## config.mk

```make
export PLATFORM = asap7
export DESIGN_NAME = rv_sync_fifo
export DESIGN_NICKNAME = d
export VERILOG_FILES = /design/src/rtl/rv_fifo_pkg.sv /design/src/rtl/rv_fifo_ctrl.sv /design/src/rtl/rv_sync_fifo.sv
export SDC_FILE = /design/constraint.sdc
export NUM_CORES = 1
export LEC_CHECK = 0
export BUFFER_PORTS_ARGS = -buffer_cell BUFx2_ASAP7_75t_R
export CORE_MARGIN = 1.5
export CORE_UTILIZATION = 41
export CORNER = BC
export DETAILED_ROUTE_END_ITERATION = 7
export PLACE_DENSITY = 0.59
export SLEW_MARGIN = 40
export SYNTH_ARGS = -nofsm -noshare
export SYNTH_HDL_FRONTEND = slang
export SYNTH_SLANG_ARGS = --single-unit
```

## constraint.sdc

```tcl
# times in ps, capacitances in fF
create_clock -name clk -period 420 [get_ports clk]
set_clock_uncertainty 10 [all_clocks]
set_input_delay 105 -clock clk [delete_from_list [all_inputs] [get_ports clk]]
set_output_delay 105 -clock clk [all_outputs]
set_load 10 [all_outputs]
```

## src/rtl/rv_fifo_pkg.sv

```systemverilog
// Shared helpers for the ready/valid FIFO: pointer width and depth check.
// No ports; imported by rv_fifo_ctrl and rv_sync_fifo.
package rv_fifo_pkg;

  function automatic int ptr_w(input int depth);
    return $clog2(depth) + 1;
  endfunction

  function automatic bit depth_ok(input int depth);
    return (depth >= 2) && ((depth & (depth - 1)) == 0);
  endfunction

endpackage

```

## src/rtl/rv_fifo_ctrl.sv

```systemverilog
// FIFO pointer/occupancy control: wr_ptr, rd_ptr, count, full/empty, push/pop.
// Ports: clk, reset, in_valid, out_ready -> in_ready, empty, push, wr_idx, rd_idx, count.
// Option: RV_SYNC_FIFO_BYPASS_EN suppresses the write on a pass-through beat.
module rv_fifo_ctrl
  import rv_fifo_pkg::*;
#(
  parameter int DEPTH = 4
) (
  input  logic                       clk,
  input  logic                       reset,
  input  logic                       in_valid,
  input  logic                       out_ready,
  output logic                       in_ready,
  output logic                       empty,
  output logic                       push,
  output logic [$clog2(DEPTH)-1:0]   wr_idx,
  output logic [$clog2(DEPTH)-1:0]   rd_idx,
  output logic [$clog2(DEPTH):0]     count
);

  localparam int PW = ptr_w(DEPTH);
  localparam int IW = PW - 1;

  logic [PW-1:0] wr_ptr;
  logic [PW-1:0] rd_ptr;
  logic          full;
  logic          pop;
  logic          byp;

  assign empty = (wr_ptr == rd_ptr);
  assign full  = (wr_ptr[IW-1:0] == rd_ptr[IW-1:0]) &&
                 (wr_ptr[IW] != rd_ptr[IW]);

  // Held low during reset so upstream never sees a stale accept.
  assign in_ready = !full && !reset;

`ifdef RV_SYNC_FIFO_BYPASS_EN
  // Empty FIFO with a taker downstream: beat goes straight through.
  assign byp = empty && in_valid && out_ready;
`else
  assign byp = 1'b0;
`endif

  assign push = in_valid && in_ready && !byp;
  assign pop  = !empty && out_ready;

  assign wr_idx = wr_ptr[IW-1:0];
  assign rd_idx = rd_ptr[IW-1:0];

  always_ff @(posedge clk or posedge reset) begin
    if (reset) begin
      wr_ptr <= '0;
      rd_ptr <= '0;
      count  <= '0;
    end else begin
      if (push) wr_ptr <= wr_ptr + PW'(1);
      if (pop)  rd_ptr <= rd_ptr + PW'(1);
      unique case ({push, pop})
        2'b10:   count <= count + PW'(1);
        2'b01:   count <= count - PW'(1);
        default: count <= count;
      endcase
    end
  end

endmodule

```

## src/rtl/rv_sync_fifo.sv

```systemverilog
// Synchronous ready/valid FIFO: storage array, head mux and control.
// Ports: clk, reset, in_valid/in_data/in_ready, out_valid/out_data/out_ready, count.
// Option: RV_SYNC_FIFO_BYPASS_EN enables zero-latency pass-through when empty.
module rv_sync_fifo
  import rv_fifo_pkg::*;
#(
  parameter int DATA_WIDTH = 8,
  parameter int DEPTH      = 4
) (
  input  logic                   clk,
  input  logic                   reset,
  input  logic                   in_valid,
  input  logic [DATA_WIDTH-1:0]  in_data,
  output logic                   in_ready,
  output logic                   out_valid,
  output logic [DATA_WIDTH-1:0]  out_data,
  input  logic                   out_ready,
  output logic [$clog2(DEPTH):0] count
);

  if (!depth_ok(DEPTH)) begin : g_bad_depth
    $error("rv_sync_fifo: DEPTH must be a power of 2 and >= 2");
  end

  localparam int IW = ptr_w(DEPTH) - 1;

  logic [DATA_WIDTH-1:0] mem [DEPTH];
  logic                  empty;
  logic                  push;
  logic [IW-1:0]         wr_idx;
  logic [IW-1:0]         rd_idx;

  rv_fifo_ctrl #(
    .DEPTH(DEPTH)
  ) u_ctrl (
    .clk      (clk),
    .reset    (reset),
    .in_valid (in_valid),
    .out_ready(out_ready),
    .in_ready (in_ready),
    .empty    (empty),
    .push     (push),
    .wr_idx   (wr_idx),
    .rd_idx   (rd_idx),
    .count    (count)
  );

  // Storage is intentionally not reset.
  always_ff @(posedge clk) begin
    if (push) mem[wr_idx] <= in_data;
  end

`ifdef RV_SYNC_FIFO_BYPASS_EN
  assign out_valid = (!empty || in_valid) && !reset;
  assign out_data  = empty ? in_data : mem[rd_idx];
`else
  assign out_valid = !empty;
  assign out_data  = mem[rd_idx];
`endif

endmodule

```

## After elaboration in Yosys (flattened, before gate mapping)

Memories as Yosys holds them, arrays and structs flattened.
Index checks and enable logic that the tools add are counted.

- Bits in registers: 9
- Bits in writable memories: 32
- Input bits: 12
- Output and inout port bits: 13
- Word-level logic and storage cells: 24
- Memories kept: 1

Memory list:

| memory | words | width | read ports | clocked after Yosys merged registers in | write ports | line | RTL |
|---|---|---|---|---|---|---|---|
| mem | 4 | 8 | 1 | 0 | 1 | rv_sync_fifo.sv:27 | `logic [DATA_WIDTH-1:0] mem [DEPTH];` |

- Add/subtract/negate cells: 4
- Equality and inequality tests: 5
- Mux-type cells: 3
- Reductions and logical operators: 8

Operators by type and width:

| cell | number |
|---|---|
| 3-bit by 1-bit adder with 3-bit output (second input constant) | 3 |
| 3-bit case mux with 2 select lines | 1 |
| 1-bit logical AND | 4 |
| 3-bit equality test | 1 |
| 1-bit logical NOT | 3 |
| 3-bit by 1-bit subtractor with 3-bit output (second input constant) | 1 |
| 2-bit by 1-bit equality test with 1-bit output (second input constant) | 1 |
| 2-bit equality test | 1 |
| 2-bit equality test (second input constant) | 1 |
| 1-bit 2-to-1 mux | 2 |
| 2-bit nonzero test | 1 |
| 1-bit inequality test | 1 |

## Depth between registers and ports, before layout

Gate-level depths: netlist of the first run.

- Depth after elaboration: 7
- Mapped depth: 8

## By module

A second synthesis of the first run with hierarchy kept.

- Cells, all modules: 235
- Area total of the unflattened synthesis: 30.647 sq um

By module, submodules not included:

| module | instances | cells an instance | area an instance (sq um) | sequential area each (sq um) |
|---|---|---|---|---|
| rv_sync_fifo | 1 | 181 | 22.264 | 9.331 |
| rv_fifo_ctrl | 1 | 54 | 8.384 | 3.412 |

## Worst setup path before layout of the first run

Ideal clock, no wire load.

- Path kind: reg2out
- Start point: register u_ctrl.rd_ptr[0]
- End point: output port out_data[0]
- Data arrival time: 162.3 ps
- Setup slack: 142.7 ps
- Stages on the path, launching flop included: 5
- Buffers on the path: 1
- Cells stage by stage: DFFASRHQNx1 -> BUFx2 -> INVx1 -> OA211x2 -> AO21x1

- Word-level cells in the longest chain between the ends: 1

Ends and longest elaborated chain:

| item | line | RTL |
|---|---|---|
| start: declaration | rv_fifo_ctrl.sv:25 | `logic [PW-1:0] rd_ptr;` |
| start signal: assignment | rv_fifo_ctrl.sv:57 | `if (pop) rd_ptr <= rd_ptr + PW'(1);` |
| memory read 4 x 8 bit | - |  |
| end: declaration | rv_sync_fifo.sv:16 | `output logic [DATA_WIDTH-1:0] out_data,` |

No other way between the ends.

## Final worst setup path of the first run

- Start point: register u_ctrl.rd_ptr[1]
- End point: output port out_data[1]

The elaborated chain is that of the path after synthesis.

==> results of run 1 <==
[flip-flops by register name, summed over array words and instances, names as in the netlist]
name / cells
mem: 32
u_ctrl.rd_ptr: 3
u_ctrl.wr_ptr: 3
u_ctrl.count: 3
[cells by family (layout without fill, tap and decap cells)]
kind of cell	after synthesis	count (layout)
simple gates	73	73
compound gates	66	66
buf+inv	42	59
flops	41	41
xor+xnor	13	13
other cells	1	9
[critical path, stage by stage, from the launching register on]
cell and delay (ps):
DFFASRHQNx1 85, BUFx6f 34, NAND2x1 8, OA211x2 26
AO21x1 17, BUFx2 26
[cells in the mapped netlist (5+ instances only)]
cell | n | area share
AO21x2 | 7 | 0.023
XNOR2x2 | 7 | 0.036
INVx1 | 25 | 0.035
BUFx2 | 5 | 0.012
DFFHQNx1 | 32 | 0.30
AND3x1 | 5 | 0.014
AO21x1 | 42 | 0.12
NAND2x1 | 11 | 0.031
BUFx6f | 5 | 0.023
DFFASRHQNx1 | 9 | 0.11
OA211x2 | 11 | 0.041
NOR2x1 | 41 | 0.11
[final timing paths]
kind,startpoint,end,slack (ps),cells after the start
min reg2reg,mem[3][3]$_DFFE_PP_,mem[3][3]$_DFFE_PP_,37,2
min in group asynchronous,reset,u_ctrl.count[1]$_DFFE_PP0P_,60,2
min,mem[3][3]$_DFFE_PP_,mem[3][3]$_DFFE_PP_,37,2
max,u_ctrl.rd_ptr[1]$_DFFE_PP0P_,out_data[1],63,5
max in group asynchronous,reset,u_ctrl.wr_ptr[0]$_DFFE_PP0P_,325,2
max reg2reg,u_ctrl.rd_ptr[1]$_DFFE_PP0P_,mem[3][2]$_DFFE_PP_,160,5
[per-stage QoR]
step / worst slack, ps / total power (uW) / utilization / hold WS (ps)
3_3_place_gp: 112 / 989 / 0.454 / 36.2
6_report: 63.1 / 1060 / 0.464 / 36.6
3_5_place_dp: 112 / 990 / 0.454 / 35.6
4_1_cts: 63.0 / 1070 / 0.464 / 36.8
2_1_floorplan: 143 / 940 / - / 34.9
5_1_grt: 51.7 / 1100 / 0.464 / 37.9
[per-layer routing]
layer	wire (um)	vias to the layer above
M4	36	20
M6	0	0
M3	232	74
M7	0	-
M2	210	1008
M1	-	802
M5	16	0
[power groups by stage]
stage | registers (uW) | logic [uW] | clock network (uW)
final | 372 | 609 | 79.5
after floorplan | 354 | 586 | 0
after CTS | 372 | 613 | 80.7
after global placement | 378 | 611 | 0
after global routing | 379 | 635 | 84.7
after detailed placement | 378 | 611 | 0
[final cells by class]
cell class	instances	area share
Clock buffer	7	0.0177
Clock inverter	1	0.00216
Inverter	26	0.0341
Multi-Input combinational cell	152	0.447
Sequential cell	41	0.378
Tap cell	62	0.0536
Tie cell	9	0.0117
Timing Repair Buffer	25	0.0562
==> flow_summary.json, run 1 <==
{
  "place_area_um2": 33.1,
  "synthAdderAreaFrac": 0,
  "antenna_left": 0,
  "grt_pass1_vias": 1756,
  "most-common-layout-cells": "AO21x1 (42), NOR2x1 (41), DFFHQNx1 (32)",
  "ff_latch_area_um2": 12.7,
  "internal_power_uw": 600,
  "syn_area_per_cell_um2": 0.133,
  "place_hpwl_um": 348,
  "peakVddDrop_mv": 6.15,
  "pwr_density_cell_nw_per_um2": 31400,
  "max_slew.worst_pin.slew_ps": 115,
  "drv_slew": 0,
  "grt_start_max_net_pins": 26,
  "clk_pin_slew_ps": 29,
  "fin_tns_setup_ps": 0,
  "syn_to_final_growth_pct": 7.58,
  "status": "completed",
  "min_period_over_period": 0.850,
  "p_comb_frac": 0.574,
  "finalHoldViolations": 0,
  "dieArea_um2": 138,
  "netlist_instances": 236,
  "post_cts_resized": 0,
  "hold_path_class": "register to register",
  "ios": 25,
  "clockBufferDepth": 2,
  "synth_compound_area_frac": 0.204,
  "grtUsageTotal": 0.0467,
  "wl_per_cell_um": 1.53,
  "syn_area_um2": 31.4,
  "synth_warnings": 1,
  "dr.pass1.iters": 3,
  "rsz0062_at_grt": "no",
  "synth_comb_area_leader": "simple AND/OR/NAND/NOR gates",
  "maxCapViolCount": 0,
  "numCtsBuffers": 5,
  "h-tree-depth": 2,
  "m4_usage": 0.0192,
  "worstSetupEndpointType": "output pin",
  "swShare": 0.434,
  "clk_latency_ps": 40,
  "fp.coreArea_um2": 72.8,
  "drc": 0,
  "via_count": 1904,
  "use_m2": 0.103,
  "leakagePower_uw": 0.0184,
  "dp_cells": 315,
  "top_usage_layer": "M2",
  "post-cts-setup-buffers": 0,
  "n_fill_cell": 401,
  "cts_tree": "built",
  "groute.layer.m3.usage": 0.0925,
  "drive_gt1_frac": 0.261,
  "layout_commonest_cell": "AO21x1",
  "synth-xor-area-share": 0.0683,
  "die_x_um": 11.7,
  "slew_headroom": 0.642,
  "async_flop_share": 0.220,
  "rows": 31,
  "portBuffers": 24,
  "layout.nets": 272,
  "viasPerCell": 5.89,
  "die_h_um": 11.7,
  "synth_cell_types": 30,
  "fin_crit_ps": 357,
  "cp-start-kind": "register",
  "multi_input_area_um2": 15.1,
  "ys.flop_type": "DFFHQNx1",
  "setup_violations": 0,
  "totalWireLength_um": 495,
  "drtIter0Drc": 55,
  "postCtsHoldBufs": 0,
  "start_util": 0.431,
  "instances_no_fill": 323,
  "design_area_um2": 33.7,
  "arrival_ps": 242,
  "gr-total-overflow": 0,
  "clkPwrFrac": 0.075,
  "synth-simple-area-share": 0.208,
  "ys_seq_area_frac": 0.406,
  "num_antenna_cells": 0,
  "path_max_fanout": 25,
  "clkSinkCount": 41,
  "power_frac_seq": 0.351,
  "gp_congestion": 0.519,
  "cts.root.buffer_cell": "BUFx2",
  "ys_ff_latch": 41,
  "grt_pass1_wl_um": 825,
  "clock.fmax_ghz": 2.80,
  "switchingPower_uw": 460,
  "path_class": "register to output pin",
  "crit_required_ps": 305
}
No activity file was read; power rests on OpenSTA's default activity.
==> run 2: changes to the inputs <==
- ABC_AREA: not set -> 1
- PLACE_DENSITY: 0.59 -> 0.61
- clock period: 420 -> 320 ps (I/O delays scaled with it)
==> run 2 against run 1 <==
Hold slack got worse by 1.8 ps. Clock-buffer cell count did not move. Global-route usage rose by 0.11 points. Core utilization rose by 0.15 points. Combinational power rose by 32%. Non-clock buffer count rose by 2. Sequential cell count did not move. Critical path type unchanged.
==> flow_summary.json, run 2 <==
{
  "wl_per_cell_um": 1.51,
  "async_flop_share": 0.220,
  "post_cts_resized": 0,
  "hold_path_class": "register to register",
  "gr-total-overflow": 0,
  "largest_reg_flops": 32,
  "viasPerCell": 5.72,
  "multi_input_area_um2": 15.8,
  "grt_start_max_net_pins": 20,
  "antenna_left": 0,
  "clk_pin_slew_ps": 28,
  "cts.root.buffer_cell": "BUFx2",
  "post-synth-top-count-cell": "NAND2x1",
  "path_max_fanout": 8,
  "worstSetupEndpointType": "output pin",
  "drv_slew": 0,
  "die_x_um": 11.8,
  "synthTopCellsByArea": "DFFHQNx1 (30%), NAND2x1 (12%), DFFASRHQNx1 (11%)",
  "ff_latch_area_um2": 12.7,
  "postCtsHoldBufs": 0,
  "synth_warnings": 1,
  "fin_tns_setup_ps": 0,
  "m2_length_um": 226,
  "peakVddDrop_mv": 5.73,
  "holdPathEnd": "u_ctrl.count[2]$_DFFE_PP0P_",
  "dp_cells": 327,
  "ys_ff_latch": 41,
  "ys.flop_type": "DFFHQNx1",
  "cp-start-kind": "register",
  "post-place-ws_ps": 60.2,
  "synth_cell_types": 25,
  "place_hpwl_um": 356,
  "status": "completed",
  "wl_m4_um": 34,
  "syn_area_per_cell_um2": 0.132,
  "fin_hold_ws_ps": 34.8,
  "h-tree-depth": 2,
  "drive_gt1_frac": 0.269,
  "post-cts-setup-buffers": 0,
  "syn_area_um2": 31.5,
  "m3_length_um": 227,
  "rrSetupSlack_ps": 62,
  "ys_seq_area_frac": 0.405,
  "crit_required_ps": 230,
  "synthTopCellsByCount": "NAND2x1 (44), INVx1 (37), AO21x1 (33)",
  "ios": 25,
  "via_count": 1915,
  "die_h_um": 11.8,
  "fp.coreArea_um2": 75.6,
  "grt_pass1_vias": 1795,
  "fin_crit_ps": 307,
  "most-common-layout-cells": "NAND2x1 (44), INVx1 (37), AO21x1 (33)",
  "hold_start": "u_ctrl.count[2]$_DFFE_PP0P_",
  "total_power_uw": 1350,
  "rows": 32,
  "path_class": "register to output pin",
  "r2r_cells": 8,
  "numCtsBuffers": 5,
  "r2r_end": "mem[0][3]$_DFFE_PP_",
  "drtIter0Drc": 45,
  "syn_to_final_growth_pct": 11.6,
  "clk_latency_ps": 40,
  "netlist_instances": 238,
  "cts_tree": "built",
  "rsz0062_at_grt": "no",
  "clock.fmax_ghz": 3.26,
  "max_slew.worst_pin.slew_ps": 117,
  "min_period_over_period": 0.958,
  "dr.pass1.iters": 2,
  "layout.nets": 282,
  "pwr_density_cell_nw_per_um2": 38400,
  "setup_ws_ps": 13.4,
  "clkSinkCount": 41,
  "gp_congestion": 0.525,
  "synth_top_area_cell": "DFFHQNx1",
  "finalHoldViolations": 0,
  "portBuffers": 24,
  "leakagePower_uw": 0.0188,
  "start_util": 0.417,
  "drc": 0,
  "grt_pass1_wl_um": 835,
  "dieArea_um2": 138,
  "regMostFlops": "mem",
  "layout_commonest_cell": "NAND2x1",
  "instances_no_fill": 335,
  "hold_path_depth": 2,
  "n_fill_cell": 417,
  "reg2reg_from": "u_ctrl.wr_ptr[1]$_DFFE_PP0P_",
  "grtUsageTotal": 0.0478,
  "maxCapViolCount": 0,
  "num_antenna_cells": 0,
  "clockBufferDepth": 2,
  "arrival_ps": 217,
  "slew_headroom": 0.634,
  "synthDominantCellAreaShare": 0.296,
  "setup_violations": 0,
  "totalWireLength_um": 506
}
run 2: changes by cell type after synthesis, moves of 9 or more:
cell	previous run	this run
INVx1	25	37
AO21x1	42	33
OA211x2	11	0
OAI21x1	1	20
OA21x2	2	16
NAND2x1	11	44
NOR2x1	41	5
run 2: cell type report:
cell class | count | area share
Tap cell | 64 | 0.0531
Clock buffer | 7 | 0.0174
Tie cell | 9 | 0.0112
Multi-Input combinational cell | 149 | 0.450
Clock inverter | 1 | 0.00207
Sequential cell | 41 | 0.363
Timing Repair Buffer | 27 | 0.0572
Inverter | 37 | 0.0460
run 2: worst max-delay path by stage:
| stage | start | to | cells past startpoint |
|---|---|---|---|
| finish | u_ctrl.rd_ptr[1]$_DFFE_PP0P_ | out_data[0] | 5 |
| global route | u_ctrl.rd_ptr[1]$_DFFE_PP0P_ | out_data[1] | 5 |
| CTS | u_ctrl.rd_ptr[1]$_DFFE_PP0P_ | out_data[7] | 5 |
| detailed placement | u_ctrl.rd_ptr[1]$_DFFE_PP0P_ | out_data[7] | 5 |
| global placement | u_ctrl.rd_ptr[1]$_DFFE_PP0P_ | out_data[7] | 5 |
| floorplan | u_ctrl.rd_ptr[0]$_DFFE_PP0P_ | out_data[3] | 6 |
run 2: worst max-delay path, stage by stage, from the launching register on:
cell and delay, ps:
DFFASRHQNx1 65, INVx1 34, AO21x1 22, AO21x1 17, NAND2x1 10, BUFx2 26
run 2: stage by stage:
stage,instance area [um2],utilization
detailed placement,34.5,0.456
finish,35.2,0.465
CTS,35.2,0.465
global placement,34.5,0.456
floorplan,31.8,-
global route,35.2,0.465
run 2: kinds of logic (layout without fill, tap and decap cells):
family          Yosys count  count (layout)  synth area share
flops                    41              41             0.405
xor+xnor                 13              13            0.0671
compound gates           73              73             0.235
other cells               1               9           0.00139
buf+inv                  47              72            0.0912
simple gates             63              63             0.200
run 2: power by group:
group          switching, uW  internal [uW]  leakage, uW  total (uW)
sequential              79.0            359      0.00586         438
clock                   63.7           40.9     0.000462         105
combinational            477            329       0.0125         806
total                    620            730       0.0188        1350
run 2: metal layers:
| metal | track usage | share of wire | vias to the layer above |
|---|---|---|---|
| M7 | 0 | 0 | - |
| M6 | 0 | 0 | 0 |
| M5 | 0.0153 | 0.036 | 0 |
| M4 | 0.0215 | 0.067 | 19 |
| M3 | 0.0868 | 0.45 | 58 |
| M2 | 0.111 | 0.45 | 1041 |
| M1 | - | - | 797 |
==> run 3: changes to the inputs <==
- MAX_ROUTING_LAYER: not set -> M5
==> run 3 against run 2 <==
Total power shrank 0.91%. Combinational power is essentially flat. Clock-buffer cell count is the same. Fmax grew 0.50%. First-iteration DRC count grew 29%. Sequential share of layout area grew 0.090 points. Largest cell class unchanged.
==> flow_summary.json, run 3 (same netlist as run 2, synthesis figures left out) <==
{
  "status": "completed",
  "ios": 25,
  "min_period_over_period": 0.953,
  "holdPathEnd": "u_ctrl.count[2]$_DFFE_PP0P_",
  "drive_gt1_frac": 0.266,
  "place_hpwl_um": 356,
  "post-cts-setup-buffers": 0,
  "path_max_fanout": 8,
  "hold_start": "u_ctrl.count[2]$_DFFE_PP0P_",
  "numCtsBuffers": 5,
  "layout.nets": 282,
  "rsz0062_at_grt": "no",
  "clkSinkCount": 41,
  "h-tree-depth": 2,
  "leakagePower_uw": 0.0187,
  "final_core_util": 0.464,
  "grt_pass1_vias": 1767,
  "fin_crit_ps": 305,
  "via_count": 1846,
  "setup_violations": 0,
  "path_class": "register to output pin",
  "slew_headroom": 0.624,
  "cp-start-kind": "register",
  "design_area_um2": 35.1,
  "wl_per_cell_um": 1.47,
  "finalHoldViolations": 0,
  "dieArea_um2": 138,
  "fin_tns_setup_ps": 0,
  "drc": 0,
  "crit_required_ps": 230,
  "viasPerCell": 5.51,
  "arrival_ps": 215,
  "cts_tree": "built",
  "drv_slew": 0,
  "postCtsHoldBufs": 0,
  "die_x_um": 11.8,
  "hold_path_class": "register to register",
  "clock.fmax_ghz": 3.28,
  "grt_start_max_net_pins": 20,
  "dr.pass1.iters": 4,
  "layout_commonest_cell": "NAND2x1",
  "r2r_end": "mem[2][3]$_DFFE_PP_",
  "gr-total-overflow": 0,
  "reg2reg_from": "u_ctrl.wr_ptr[1]$_DFFE_PP0P_",
  "gp_congestion": 0.531,
  "clockBufferDepth": 2,
  "place_area_um2": 34.5,
  "max_slew.worst_pin.slew_ps": 120,
  "pwr_density_cell_nw_per_um2": 38100,
  "worstSetupEndpointType": "output pin",
  "n_fill_cell": 422,
  "die_h_um": 11.8,
  "post_cts_resized": 0,
  "peakVddDrop_mv": 5.75,
  "maxCapViolCount": 0,
  "fin_hold_ws_ps": 34.8,
  "totalWireLength_um": 493,
  "clk_pin_slew_ps": 27,
  "hold_path_depth": 2,
  "grtUsageTotal": 0.0594,
  "num_antenna_cells": 0,
  "start_util": 0.417,
  "antenna_left": 0,
  "total_power_uw": 1340,
  "largest_reg_flops": 32,
  "portBuffers": 24,
  "fp.coreArea_um2": 75.6,
  "most-common-layout-cells": "NAND2x1 (44), INVx1 (38), AO21x1 (33)",
  "regMostFlops": "mem",
  "drtIter0Drc": 58,
  "rows": 32,
  "cts.root.buffer_cell": "BUFx2",
  "syn_to_final_growth_pct": 11.3,
  "r2r_cells": 8,
  "grt_pass1_wl_um": 797,
  "rrSetupSlack_ps": 60,
  "clk_latency_ps": 39
}
==> run 3: cell types whose count changed in the layout (fill, tap and decap cells not counted) <==
| cell | change |
|---|---|
| BUFx4f | +1 |
| INVx1 | +1 |
| BUFx8 | -1 |
| INVx3 | -1 |
==> run 3: worst max-delay path, cell delays in order (launching register included) <==
cell	delay [ps]
DFFASRHQNx1	65
INVx1	33
AO21x1	23
AO21x1	17
NAND2x1	10
BUFx2	26
==> run 3: metrics by stage <==
step | setup slack (ps) | std cells
floorplan | 51.8 | 246
global placement | 61.9 | 327
detailed placement | 60.9 | 327
CTS | 13.6 | 335
global route | 5.02 | 335
finish | 14.9 | 335
==> run 3: layout make-up <==
type	count	area, um2	area share
clock inverters	1	0.0437	0.00125
clock buffers	7	0.554	0.0158
well taps	64	1.87	0.0532
tie cells	9	0.394	0.0112
inverters	37	1.62	0.0462
flip-flops and latches	41	12.7	0.363
repair buffers	27	2.01	0.0574
multi-input cells	149	15.8	0.452
==> run 3: metal layers <==
metal | vias up | track usage | wire length (um)
M7 | - | - | 0
M6 | 0 | - | 0
M5 | 0 | 0.0159 | 18
M4 | 17 | 0.0151 | 29
M3 | 65 | 0.0863 | 221
M2 | 969 | 0.106 | 224
M1 | 795 | - | -
==> run 3: power breakdown <==
group          leakage (uW)  internal, uW  switching, uW
clock              0.000364          33.4           61.1
combinational        0.0125           329            476
sequential          0.00586           359           78.0
total                0.0187           722            615
==> run 3: worst max path at each step <==
stage | from | to | slack [ps] | cells past startpoint
floorplan | u_ctrl.rd_ptr[0]$_DFFE_PP0P_ | out_data[3] | 52 | 6
global placement | u_ctrl.rd_ptr[1]$_DFFE_PP0P_ | out_data[7] | 62 | 5
detailed placement | u_ctrl.rd_ptr[1]$_DFFE_PP0P_ | out_data[7] | 61 | 5
CTS | u_ctrl.rd_ptr[1]$_DFFE_PP0P_ | out_data[7] | 14 | 5
global route | u_ctrl.rd_ptr[1]$_DFFE_PP0P_ | out_data[3] | 5 | 5
finish | u_ctrl.rd_ptr[1]$_DFFE_PP0P_ | out_data[6] | 15 | 5
